**src/rtl/frame_sequencer.sv**
```systemverilog
// frame_sequencer: frame scheduler for the serial telemetry path.
// Emits SYNC1, SYNC2, an optional frame-count word and num_word data words,
// one parallel-load strobe every WORD_W clocks, and pulls data words from an
// upstream valid/ready source one cycle ahead of each data-word load.
// Optional feature: define FRAME_SEQ_FCNT_EN to insert the frame-count word
// between SYNC2 and the data words.
`timescale 1ns/1ps

module frame_sequencer #(
  parameter int unsigned       WORD_W = 16,
  parameter logic [WORD_W-1:0] SYNC1  = 16'hFE6B,
  parameter logic [WORD_W-1:0] SYNC2  = 16'h2840,
  parameter logic [WORD_W-1:0] FILL   = 16'hAAAA
) (
  input  logic              clock_in,
  input  logic              reset_n,
  input  logic              enable,
  input  logic [15:0]       num_word,
  input  logic [WORD_W-1:0] data_in,
  input  logic              data_valid,
  output logic              data_ready,
  output logic [WORD_W-1:0] word_out,
  output logic              load,
  output logic              signal_f1,
  output logic              signal_f2,
  output logic              signal_d,
  output logic              frame_start,
  output logic [15:0]       frame_count
);

  localparam int unsigned      CNT_W = (WORD_W > 1) ? $clog2(WORD_W) : 1;
  localparam logic [CNT_W-1:0] LAST  = CNT_W'(WORD_W - 1);
  localparam logic [CNT_W-1:0] PRE   = CNT_W'(WORD_W - 2);

  typedef enum logic [2:0] {
    S_IDLE,
    S_SYNC1,
    S_SYNC2,
`ifdef FRAME_SEQ_FCNT_EN
    S_FCNT,
`endif
    S_DATA
  } state_t;

  state_t            state;
  logic [CNT_W-1:0]  bit_cnt;
  logic [15:0]       nw_lat;
  logic [15:0]       word_idx;

  logic              boundary;
  logic              frame_end;
  logic              pre_data;
  logic              start;
  logic [WORD_W-1:0] next_data;

  // Decode word boundary, end of frame and whether the next word is a data word
  always_comb begin
    frame_end = 1'b0;
    pre_data  = 1'b0;
    case (state)
      S_SYNC2: begin
`ifdef FRAME_SEQ_FCNT_EN
        frame_end = 1'b0;
        pre_data  = 1'b0;
`else
        frame_end = (nw_lat == '0);
        pre_data  = (nw_lat != '0);
`endif
      end
`ifdef FRAME_SEQ_FCNT_EN
      S_FCNT: begin
        frame_end = (nw_lat == '0);
        pre_data  = (nw_lat != '0);
      end
`endif
      S_DATA: begin
        frame_end = (word_idx == nw_lat - 16'd1);
        pre_data  = (word_idx != nw_lat - 16'd1);
      end
      default: ;
    endcase
    boundary  = (state != S_IDLE) && (bit_cnt == LAST);
    start     = enable && ((state == S_IDLE) || (boundary && frame_end));
    // data_ready is high only in the boundary cycle before a data word
    next_data = (data_ready && data_valid) ? data_in : FILL;
  end

  // Frame state machine; all word, strobe and flag outputs are registered
  always_ff @(posedge clock_in or negedge reset_n) begin
    if (!reset_n) begin
      state       <= S_IDLE;
      bit_cnt     <= '0;
      nw_lat      <= '0;
      word_idx    <= '0;
      word_out    <= '0;
      load        <= 1'b0;
      signal_f1   <= 1'b0;
      signal_f2   <= 1'b0;
      signal_d    <= 1'b0;
      data_ready  <= 1'b0;
      frame_start <= 1'b0;
      frame_count <= '0;
    end else begin
      load        <= 1'b0;
      frame_start <= 1'b0;
      data_ready  <= 1'b0;

      if (state != S_IDLE) begin
        bit_cnt <= boundary ? '0 : bit_cnt + CNT_W'(1);
        if (bit_cnt == PRE)
          data_ready <= pre_data;
      end

      if (boundary && frame_end)
        frame_count <= frame_count + 16'd1;

      if (start) begin
        // Back-to-back frames restart here without a gap cycle
        state       <= S_SYNC1;
        nw_lat      <= num_word;
        word_out    <= SYNC1;
        load        <= 1'b1;
        frame_start <= 1'b1;
        signal_f1   <= 1'b1;
        signal_f2   <= 1'b0;
        signal_d    <= 1'b0;
      end else if (boundary) begin
        if (frame_end) begin
          state     <= S_IDLE;
          signal_f1 <= 1'b0;
          signal_f2 <= 1'b0;
          signal_d  <= 1'b0;
        end else begin
          load <= 1'b1;
          case (state)
            S_SYNC1: begin
              state     <= S_SYNC2;
              word_out  <= SYNC2;
              signal_f1 <= 1'b0;
              signal_f2 <= 1'b1;
            end
            S_SYNC2: begin
`ifdef FRAME_SEQ_FCNT_EN
              state     <= S_FCNT;
              word_out  <= WORD_W'(frame_count);
              signal_f2 <= 1'b0;
`else
              state     <= S_DATA;
              word_idx  <= '0;
              word_out  <= next_data;
              signal_f2 <= 1'b0;
              signal_d  <= 1'b1;
`endif
            end
`ifdef FRAME_SEQ_FCNT_EN
            S_FCNT: begin
              state    <= S_DATA;
              word_idx <= '0;
              word_out <= next_data;
              signal_d <= 1'b1;
            end
`endif
            S_DATA: begin
              word_idx <= word_idx + 16'd1;
              word_out <= next_data;
            end
            default: begin
              state <= S_IDLE;
              load  <= 1'b0;
            end
          endcase
        end
      end
    end
  end

endmodule
```
**config.mk**
```make
export PLATFORM = asap7
export DESIGN_NAME = frame_sequencer
export DESIGN_NICKNAME = d
export VERILOG_FILES = /design/src/rtl/frame_sequencer.sv
export SDC_FILE = /design/constraint.sdc
export NUM_CORES = 1
export LEC_CHECK = 0
export BUFFER_PORTS_ARGS = -buffer_cell BUFx2_ASAP7_75t_R
export CORE_ASPECT_RATIO = 2
export CORE_MARGIN = 1.5
export CORE_UTILIZATION = 58
export CORNER = TC
export DETAILED_ROUTE_END_ITERATION = 7
export PLACE_DENSITY = 0.82
export SYNTH_ARGS = -nofsm -noshare
export SYNTH_HDL_FRONTEND = slang
export SYNTH_SLANG_ARGS = --single-unit
```
**constraint.sdc**
```tcl
# times in ps, capacitances in fF
create_clock -name clock_in -period 490 [get_ports clock_in]
set_input_delay 98 -clock clock_in [delete_from_list [all_inputs] [get_ports clock_in]]
set_output_delay 98 -clock clock_in [all_outputs]
set_load 0.5 [all_outputs]
```
==> reports/qor.csv, run 1 <==
metric;value;unit
worst-path maximum fanout;17;
ant diodes;0;
CP Launch Type;flip-flop;
Buffers & Inverters on Critical Path;1;
M4 wire len;105;um
worst hold endpoint;word_out[8];
flops & latches, synth;76;
fraction of registers with async set/reset;100;%
First-pass DRT Iterations;3;
CTS Buf Count;9;
CTS tree;built;
first-pass GRT wire length;2160;um
dpl ws;51.6;ps
Worst EP required;536;ps
Total Routing Usage GR;8.81;%
Die Ht;17.8;um
CTS H-Tree Depth;3;
P_leak;52.4;nW
sequential power share;37.0;%
Design Area, Final;76.1;um2
PnR worst setup slack;44.1;ps
Slew Limit Headroom;39.0;%
simple logic cell fraction of the synthesized area;20.9;%
Worst Skew;4.44;ps
largest net degree at the start of global routing;42;
drt wl/cell;1.87;um
Hold-fix buffers, CTS;0;
Port Buffers;73;
maxcap violations;0;
Switching Share;40.7;%
# placed instances;682;
logic gate share of total power;45.4;%
R2R depth;8;
WL M3;752;um
Critical Path Start;nw_lat[1];
Vias/cell;6.46;
Via Count;4512;
setup violators final;0;
CTS Root Cell;BUFx4;
top cells by area, synth;DFFASRHQNx1 (46%), INVx1 (4.9%), XNOR2x2 (4.3%);
worst min-delay path category;primary input to flip-flop;
crit path kind;flip-flop to flip-flop;
hold path start;data_in[8];
sw power;284;uW
RD Place Congestion;0.584;
Slew @ Worst Pin;195;ps
synthesis-to-layout area growth;20.3;%
M3 Usage GRT;20.3;%
wirelength, routed;1310;um
setup TNS;0;ps
Slew Limit Fails;0;
most common flop cell mapped by yosys;DFFASRHQNx1;
final hold viol count;0;
GRT M4 Usage;2.36;%
CTS sink cnt;76;
die width;10.4;um
DP Wirelength;1030;um
post-synthesis xor/xnor area fraction;7.89;%
compound-gate portion of the synthesized area;18.8;%
slowest cell delay on critical path;84;ps
Worst EP arrival;492;ps
Distinct cells, synth;37;
Hold Path Depth;2;
Initial DRC Count;105;
CP cell instances;AND4x1 -> AND4x1 -> XNOR2x2 -> OR4x1 -> OR4x1 -> AOI22x1 -> BUFx3 -> AO32x1;
synthesized area;63.2;um2
placed cell area;74.3;um2
Cell Int Power;413;uW
CTS Buffer Depth;2;
drt drc;0;
Clk pin slew, worst setup/hold paths;25;ps
top-count cell post-synth;DFFASRHQNx1;
fin cells;698;
Initial Util;59.1;%
vias in the first global route;4426;
power per cell area;9160;nW/um2
Yosys top cell area share;45.6;%
Rows;54;
Fillers;551;
area leader, netlist;DFFASRHQNx1;
IO Pins;74;
period utilisation layout;91.0;%
endpoint class of the critical path;flip-flop;
Final min period;446;ps
Mapped Cells;435;
GRT Residual Overflow;0;
die area;184;um2
YS warnings;1;
largest family of logic cells by synthesized area;simple AND/OR/NAND/NOR gates;
reg2reg setup slack;44;ps
grt peak-use layer;M3;
reg-to-reg critical path startpoint;nw_lat[1];
most common library cells after synthesis;DFFASRHQNx1 (76), INVx1 (71), AO21x1 (31);
mean area per synthesized cell;0.145;um2
CP max-delay cell;DFFASRHQNx1;
unrepaired setup endpoints after global routing;no;
FF-to-FF End;word_out[4];
Adder-Cell Fraction of Synth Area;0.208;%
fmax;2240;MHz
post-cts gate resize count;0;
share of layout cells above drive strength 1;28.1;%
M2 WL;407;um
CORE AREA;107;um2
later-pin clock latency in the skew report;64;ps
M2 Usage GRT;17.1;%
Clock Power Share;17.7;%
outcome;complete, no violations;
number of setup buffers added after CTS;0;
post-route ant nets;0;
Max rail drop VDD;2.22;mV
fin nets;621;
cell family with most CP delay;simple AND/OR/NAND/NOR gates;
post-synthesis sequential area ratio;45.6;%
cell families (layout without fill, tap and decap cells):
kind of cell	after synthesis	in the layout
AOI/OAI and AO/OA	104	104
adders and majority gates	1	1
DFF	76	76
and+or+nand+nor	138	138
other	1	76
buffers and inverters	84	164
xor gates and xnor gates	31	31
worst max-delay path by stage:
stage	depth (start not counted)	to	slack, ps
floorplan	9	word_out[0]	47
global placement	8	word_out[8]	61
detailed placement	8	word_out[4]	52
CTS	8	word_out[4]	49
global route	8	word_out[4]	31
finish	8	word_out[4]	44
placed cells by master, fill, tap and decap left out, drive strengths merged, types with 10 or more instances in the layout:
master / instances
AND3: 28
AO21: 31
AOI22: 15
BUF: 89
DFFASRHQN: 76
INV: 75
NAND2: 21
NOR2: 17
OA21: 16
OAI21: 14
OR2: 10
OR3: 22
OR4: 13
TIEHI: 76
XNOR2: 18
XOR2: 13
per-stage QoR:
| stage | hold slack [ps] | util (%) | total power [mW] |
|---|---|---|---|
| 3_3_place_gp | 57.0 | 69.4 | 0.570 |
| 4_1_cts | 52.4 | 71.1 | 0.696 |
| 2_1_floorplan | 55.0 | - | 0.523 |
| 3_5_place_dp | 57.4 | 69.4 | 0.576 |
| 6_report | 54.1 | 71.1 | 0.697 |
| 5_1_grt | 49.4 | 71.1 | 0.722 |
power by group through the flow:
| stage | sequential (mW) | clock [mW] | combinational, mW |
|---|---|---|---|
| 6_report | 0.258 | 0.123 | 0.316 |
| 2_1_floorplan | 0.247 | 0 | 0.277 |
| 3_5_place_dp | 0.261 | 0 | 0.314 |
| 5_1_grt | 0.261 | 0.130 | 0.330 |
| 4_1_cts | 0.257 | 0.124 | 0.315 |
| 3_3_place_gp | 0.260 | 0 | 0.310 |
registers in the layout, summed over array words and instances, names as in the netlist:
register     count
word_idx        16
state            2
bit_cnt          4
signal_f2        1
signal_d         1
signal_f1        1
data_ready       1
word_out        16
frame_count     16
nw_lat          16
frame_start      1
load             1
layout make-up:
| type | count | area (um2) | area share, % |
|---|---|---|---|
| multi-input cells | 274 | 30.2 | 39.7 |
| clock buffers | 12 | 1.40 | 1.84 |
| well taps | 108 | 3.15 | 4.14 |
| inverters | 71 | 3.11 | 4.08 |
| tie cells | 76 | 3.32 | 4.37 |
| repair buffers | 77 | 5.73 | 7.53 |
| flip-flops and latches | 76 | 28.8 | 37.9 |
| clock inverters | 4 | 0.365 | 0.479 |
metal layers:
layer / vias to the layer above / share of wire [%]
M1: 1712 / -
M3: 245 / 58
M7: - / 0
M5: 0 / 3.0
M6: 0 / 0
M2: 2509 / 31
M4: 46 / 8.0
No activity file was read; power rests on OpenSTA's default activity.
==> inputs of run 2 (changes only) <==
--- a/config.mk
+++ b/config.mk
@@ -6,12 +6,13 @@
 export NUM_CORES = 1
 export LEC_CHECK = 0
 export BUFFER_PORTS_ARGS = -buffer_cell BUFx2_ASAP7_75t_R
+export CAP_MARGIN = 30
 export CORE_ASPECT_RATIO = 2
 export CORE_MARGIN = 1.5
-export CORE_UTILIZATION = 58
+export CORE_UTILIZATION = 52
 export CORNER = TC
 export DETAILED_ROUTE_END_ITERATION = 7
-export PLACE_DENSITY = 0.82
+export PLACE_DENSITY = 0.78
 export SYNTH_ARGS = -nofsm -noshare
 export SYNTH_HDL_FRONTEND = slang
 export SYNTH_SLANG_ARGS = --single-unit
==> constraint.sdc (replaced) <==
# times in ps, capacitances in fF
create_clock -name clock_in -period 400 [get_ports clock_in]
set_input_delay 80 -clock clock_in [delete_from_list [all_inputs] [get_ports clock_in]]
set_output_delay 80 -clock clock_in [all_outputs]
set_load 0.5 [all_outputs]
==> run 2 against run 1 <==
Net effect:
- the run now ends with negative setup slack unresolved
- highest routed layer unchanged
- die area up 8.8%
- first-iteration DRC count is 5.7% lower
- wire length up 6.4%
- critical path type unchanged
- total power increased by 27%
- final cell count rose by 6.2%
- hold slack worse by 18 ps
- largest cell class unchanged
- register-to-register slack got worse by 47 ps
- critical path depth rose by 1
==> reports/qor.csv, run 2 (synthesis gave the netlist of run 1 again) <==
metric;value;unit;change
IO Pins;74;;unchanged
violated checks;negative setup slack;;
M4 wire len;127;um;+21%
Slew @ Worst Pin;176;ps;-19.5 ps
First-pass DRT Iterations;4;;+1
M3 Usage GRT;19.6;%;-0.69 points
GRT M4 Usage;2.56;%;+0.20 points
Max rail drop VDD;2.70;mV;+22%
endpoint class of the critical path;flip-flop;;
M2 WL;435;um;+6.9%
R2R depth;9;;+1
Vias/cell;6.42;;-0.67%
fmax;2480;MHz;+11%
vias in the first global route;4535;;+2.5%
Clk pin slew, worst setup/hold paths;25;ps;about the same
Slew Limit Fails;0;;unchanged
later-pin clock latency in the skew report;64;ps;about the same
setup TNS;-16.5;ps;-16.5 ps
fin nets;659;;+6.1%
Via Count;4758;;+5.5%
outcome;complete, but fails checks;;
maxcap violations;0;;unchanged
Power, Total;888;uW;+27%
CP Launch Type;flip-flop;;
Total Routing Usage GR;8.51;%;-0.30 points
hold path start;data_in[8];;
die area;201;um2;+8.8%
worst-path maximum fanout;7;;-10
Rows;57;;+5.6%
P_leak;59.0;nW;+13%
FF-to-FF End;frame_count[15];;
worst hold endpoint;word_out[8];;
Worst Skew;4.74;ps;+0.296 ps
drt drc;0;;unchanged
power per cell area;11100;nW/um2;+22%
CTS sink cnt;76;;unchanged
M2 Usage GRT;16.5;%;-0.61 points
setup violators final;11;;+11
drt wl/cell;1.87;um;+0.19%
Initial Util;52.8;%;-6.2 points
grt peak-use layer;M3;;
post-route ant nets;0;;unchanged
CTS Buffer Depth;2;;unchanged
DP Wirelength;1070;um;+3.5%
PnR worst setup slack;-2.82;ps;-47.0 ps
Die Ht;18.6;um;+4.7%
worst min-delay path category;primary input to flip-flop;;
unrepaired setup endpoints after global routing;yes;;
final hold viol count;0;;unchanged
Initial DRC Count;99;;-5.7%
share of layout cells above drive strength 1;33.0;%;+4.9 points
wirelength, routed;1390;um;+6.4%
GRT Residual Overflow;0;;unchanged
CTS Buf Count;9;;unchanged
synthesis-to-layout area growth;26.2;%;
reg2reg setup slack;-3;ps;-47 ps
reg-to-reg critical path startpoint;nw_lat[1];;
most frequent cells in the layout;DFFASRHQNx1 (76), TIEHIx1 (76), BUFx2 (73);;
CTS H-Tree Depth;3;;unchanged
RD Place Congestion;0.576;;-1.3%
CORE AREA;120;um2;+12%
Worst EP arrival;449;ps;-43 ps
largest net degree at the start of global routing;40;;-4.8%
WL M3;780;um;+3.7%
die width;10.8;um;+4.0%
first-pass GRT wire length;2200;um;+1.9%
Slew Limit Headroom;45.1;%;+6.1 points
Port Buffers;73;;unchanged
Worst EP required;446;ps;-90 ps
CTS tree;built;;
Final min period;403;ps;-43.0 ps
Hold Path Depth;2;;unchanged
ant diodes;0;;unchanged
crit path kind;flip-flop to flip-flop;;
CTS Root Cell;BUFx4;;
period utilisation layout;101;%;+9.7 points
## run 2: worst max-delay path by stage
stage,startpoint,to,slack (ps),depth (start not counted)
finish,nw_lat[1],frame_count[15],-3,9
detailed placement,nw_lat[1],word_idx[8],-10,9
CTS,nw_lat[1],frame_count[15],-4,9
global route,nw_lat[10],word_out[4],-10,10
global placement,nw_lat[1],word_idx[8],-5,9
floorplan,nw_lat[1],word_out[0],-22,9
## run 2: layer usage
layer | vias up | share of wire (%)
M1 | 1793 | -
M2 | 2621 | 31
M3 | 300 | 56
M4 | 44 | 9.1
M5 | 0 | 3.2
M6 | 0 | 0
M7 | - | 0
## run 2: per-stage QoR
stage	std cells	util [%]	instance area (um2)	hold WS, ps	setup slack, ps
2_1_floorplan	510	-	66.7	55.0	-21.7
4_1_cts	736	66.2	79.2	34.7	-3.82
3_3_place_gp	719	64.7	77.5	56.5	-4.64
6_report	741	66.7	79.8	36.1	-2.82
3_5_place_dp	719	64.7	77.5	57.4	-10.3
5_1_grt	741	66.7	79.8	31.4	-9.73
## run 2: where the power goes
group / total [mW] / leakage (nW) / internal, mW / switching [mW]
clock network: 0.129 / 1.64 / 0.0476 / 0.0817
logic: 0.459 / 45.2 / 0.228 / 0.231
registers: 0.299 / 12.2 / 0.250 / 0.0493
## run 2: worst max-delay path: stages (launching register included)
cell and delay (ps):
DFFASRHQNx1 63, BUFx3 28, XOR2x2 27, OR3x1 28
AO32x1 31, OR4x1 40, OR3x1 42, OA33x2 55
OR3x1 38, XNOR2x2 31
## run 2: area by class of cell
class                           instances  area, um2
Fill cell                             636       39.9
Tie cell                               76       3.32
Sequential cell                        76       28.8
Inverter                               71       3.12
Tap cell                              114       3.32
Multi-Input combinational cell        276       30.7
Clock buffer                            9      0.919
Clock inverter                          6      0.496
Timing Repair Buffer                  113       9.11
## run 2: what timing repair did
item	4_1_cts	5_1_grt
pin swaps	11	15
setup buffers	1	3
resized for setup	2	6
hold buffers	0	0
cloned	1	2
endpoints found under the setup margin	37	51
==> inputs of run 3 (changes only) <==
--- a/config.mk
+++ b/config.mk
@@ -9,10 +9,12 @@
 export CAP_MARGIN = 30
 export CORE_ASPECT_RATIO = 2
 export CORE_MARGIN = 1.5
-export CORE_UTILIZATION = 52
+export CORE_UTILIZATION = 50
 export CORNER = TC
+export CTS_CLUSTER_DIAMETER = 8
 export DETAILED_ROUTE_END_ITERATION = 7
-export PLACE_DENSITY = 0.78
+export PLACE_DENSITY = 0.76
+export SLEW_MARGIN = 40
 export SYNTH_ARGS = -nofsm -noshare
 export SYNTH_HDL_FRONTEND = slang
 export SYNTH_SLANG_ARGS = --single-unit
==> run 3 against run 2 <==
Net effect:
- the run still ends with negative setup slack unresolved
- wire length increased by 0.86%
- maximum frequency fell by 1.5%
- sequential share of layout area decreased by 0.31 points
- cell area up 0.88%
- non-clock buffer count rose by 4
- critical endpoint unchanged
==> reports/qor.csv, run 3 (synthesis gave the netlist of run 1 again) <==
metric;value;unit;change
worst-path maximum fanout;7;;unchanged
cell family with most CP delay;simple AND/OR/NAND/NOR gates;;
drt drc;0;;unchanged
CTS Buffer Depth;2;;unchanged
# placed instances;725;;+0.83%
first-pass GRT wire length;2220;um;+0.95%
vias in the first global route;4584;;+1.1%
PnR worst setup slack;-8.90;ps;-6.08 ps
setup TNS;-92.3;ps;-75.8 ps
CTS H-Tree Depth;3;;unchanged
period utilisation layout;102;%;+1.5 points
endpoint class of the critical path;flip-flop;;
drt wl/cell;1.87;um;about the same
die area;207;um2;+3.1%
Worst EP arrival;454;ps;+5 ps
unrepaired setup endpoints after global routing;yes;;
later-pin clock latency in the skew report;63;ps;about the same
dpl ws;-13.9;ps;-3.68 ps
setup violators final;25;;+14
RD Place Congestion;0.583;;+1.1%
sw power;358;uW;-1.3%
Slew Limit Headroom;51.2;%;+6.1 points
post-route ant nets;0;;unchanged
storage element area;28.8;um2;unchanged
CORE AREA;124;um2;+3.9%
Switching Share;39.8;%;-1.0 points
crit path kind;flip-flop to flip-flop;;
CP Launch Type;flip-flop;;
CP max-delay cell;DFFASRHQNx1;;
violated checks;negative setup slack;;
final hold viol count;0;;unchanged
Via Count;4718;;-0.84%
Buffers & Inverters on Critical Path;1;;unchanged
maxcap violations;0;;unchanged
CP cell instances;BUFx3 -> XOR2x2 -> OR3x1 -> AO32x1 -> OR4x1 -> OR3x1 -> OA33x2 -> OR3x1 -> XNOR2x2;;
sequential power share;33.5;%;-0.2 points
power per cell area;11200;nW/um2;+0.42%
ant diodes;0;;unchanged
slowest cell delay on critical path;67;ps;+4 ps
worst min-delay path category;primary input to asynchronous set/reset pin;;
largest net degree at the start of global routing;45;;+13%
Total Routing Usage GR;8.18;%;-0.33 points
Clock Power Share;15.5;%;+0.9 points
Worst EP required;445;ps;about the same
P_leak;60.5;nW;+2.4%
Initial DRC Count;86;;-13%
Slew Limit Fails;0;;unchanged
Worst Skew;4.38;ps;-0.361 ps
fin nets;663;;+0.61%
Final min period;409;ps;+6.08 ps
Hold-fix buffers, CTS;0;;unchanged
Max rail drop VDD;2.66;mV;-1.2%
Port Buffers;73;;unchanged
DP Wirelength;1080;um;+0.94%
Fillers;674;;+6.0%
die width;11.0;um;+1.4%
Cell Int Power;542;uW;+3.1%
CTS tree;built;;
Crit path top cell by count;OR3x1;;
GRT Residual Overflow;0;;unchanged
CTS Buf Count;9;;unchanged
Die Ht;18.9;um;+1.7%
area taken by multi-input logic gates;30.7;um2;about the same
most frequent cells in the layout;DFFASRHQNx1 (76), TIEHIx1 (76), BUFx2 (74);;
CTS sink cnt;76;;unchanged
wirelength, routed;1400;um;+0.86%
hold slack;35.9;ps;-0.268 ps
fmax;2450;MHz;-1.5%
logic gate share of total power;50.9;%;-0.8 points
First-pass DRT Iterations;4;;unchanged
Clk pin slew, worst setup/hold paths;24;ps;about the same
IO Pins;74;;unchanged
Final Util;64.8;%;-1.9 points
fin cells;747;;+0.81%
Rows;58;;+1.8%
outcome;complete, but fails checks;;
CTS Root Cell;BUFx4;;
synthesis-to-layout area growth;27.3;%;
Initial Util;50.9;%;-2.0 points
Slew @ Worst Pin;156;ps;-19.7 ps
Vias/cell;6.32;;-1.6%
share of layout cells above drive strength 1;33.3;%;+0.27 points
-- run 3: cell types whose count changed in the layout (fill, tap and decap cells not counted), moves of 2 or more --
| cell | previous run | this run |
|---|---|---|
| BUFx6f | 5 | 7 |
| AND2x4 | 2 | 0 |
| INVx3 | 4 | 1 |
| BUFx8 | 0 | 2 |
-- run 3: cell type report --
type | count | share of cell area [%]
Multi-Input combinational cell | 276 | 38.1
Tie cell | 76 | 4.13
Tap cell | 116 | 4.20
Clock buffer | 12 | 1.67
Inverter | 71 | 3.86
Clock inverter | 3 | 0.326
Sequential cell | 76 | 35.8
Timing Repair Buffer | 117 | 11.9
-- run 3: worst reg2reg max path: cells and delay by family, from the launching register on --
kind                   cells  stage delay (ps)
AND/OR/NAND/NOR            4              150
XOR/XNOR                   2               59
buffers and inverters      1               29
flip-flops                 1               67
AO/OA/AOI/OAI              2               87
-- run 3: final timing paths --
check                                 start               to  slack [ps]  cells after the start
worst max-delay path              nw_lat[1]  frame_count[15]          -9                      9
worst min-delay path                reset_n      word_out[0]          36                      1
worst max register to register    nw_lat[1]  frame_count[15]          -9                      9
worst min register to register  word_out[3]      word_out[3]          56                      1
max in group asynchronous           reset_n       bit_cnt[0]         254                      2
min in group clock_in            data_in[8]      word_out[8]          39                      2
-- run 3: power by group through the flow --
stage / sequential [mW] / clock, mW / combinational, mW
floorplan: 0.302 / 0 / 0.343
detailed placement: 0.310 / 0 / 0.440
CTS: 0.301 / 0.141 / 0.456
global route: 0.305 / 0.148 / 0.478
global placement: 0.308 / 0 / 0.433
finish: 0.302 / 0.140 / 0.458
-- run 3: repair_timing --
item / in CTS / in global routing
resized for setup: 6 / 2
gates cloned: 1 / 1
pin swaps: 8 / 8
setup buffers: 5 / 0
setup endpoints to repair: 45 / 56
-- run 3: through the flow --
step                instance area, um2  power [mW]
floorplan                         66.7       0.645
global placement                  77.9       0.741
detailed placement                77.9       0.749
CTS                               80.3       0.898
global route                      80.5       0.931
finish                            80.5       0.900
-- run 3: routing by layer --
layer / GRT usage, % / wire length, um / vias up
M5: 2.60 / 43 / 0
M1: - / - / 1800
M4: 2.11 / 111 / 40
M3: 19.2 / 802 / 278
M2: 15.4 / 442 / 2600
M6: 0 / 0 / 0
M7: 0 / 0 / -
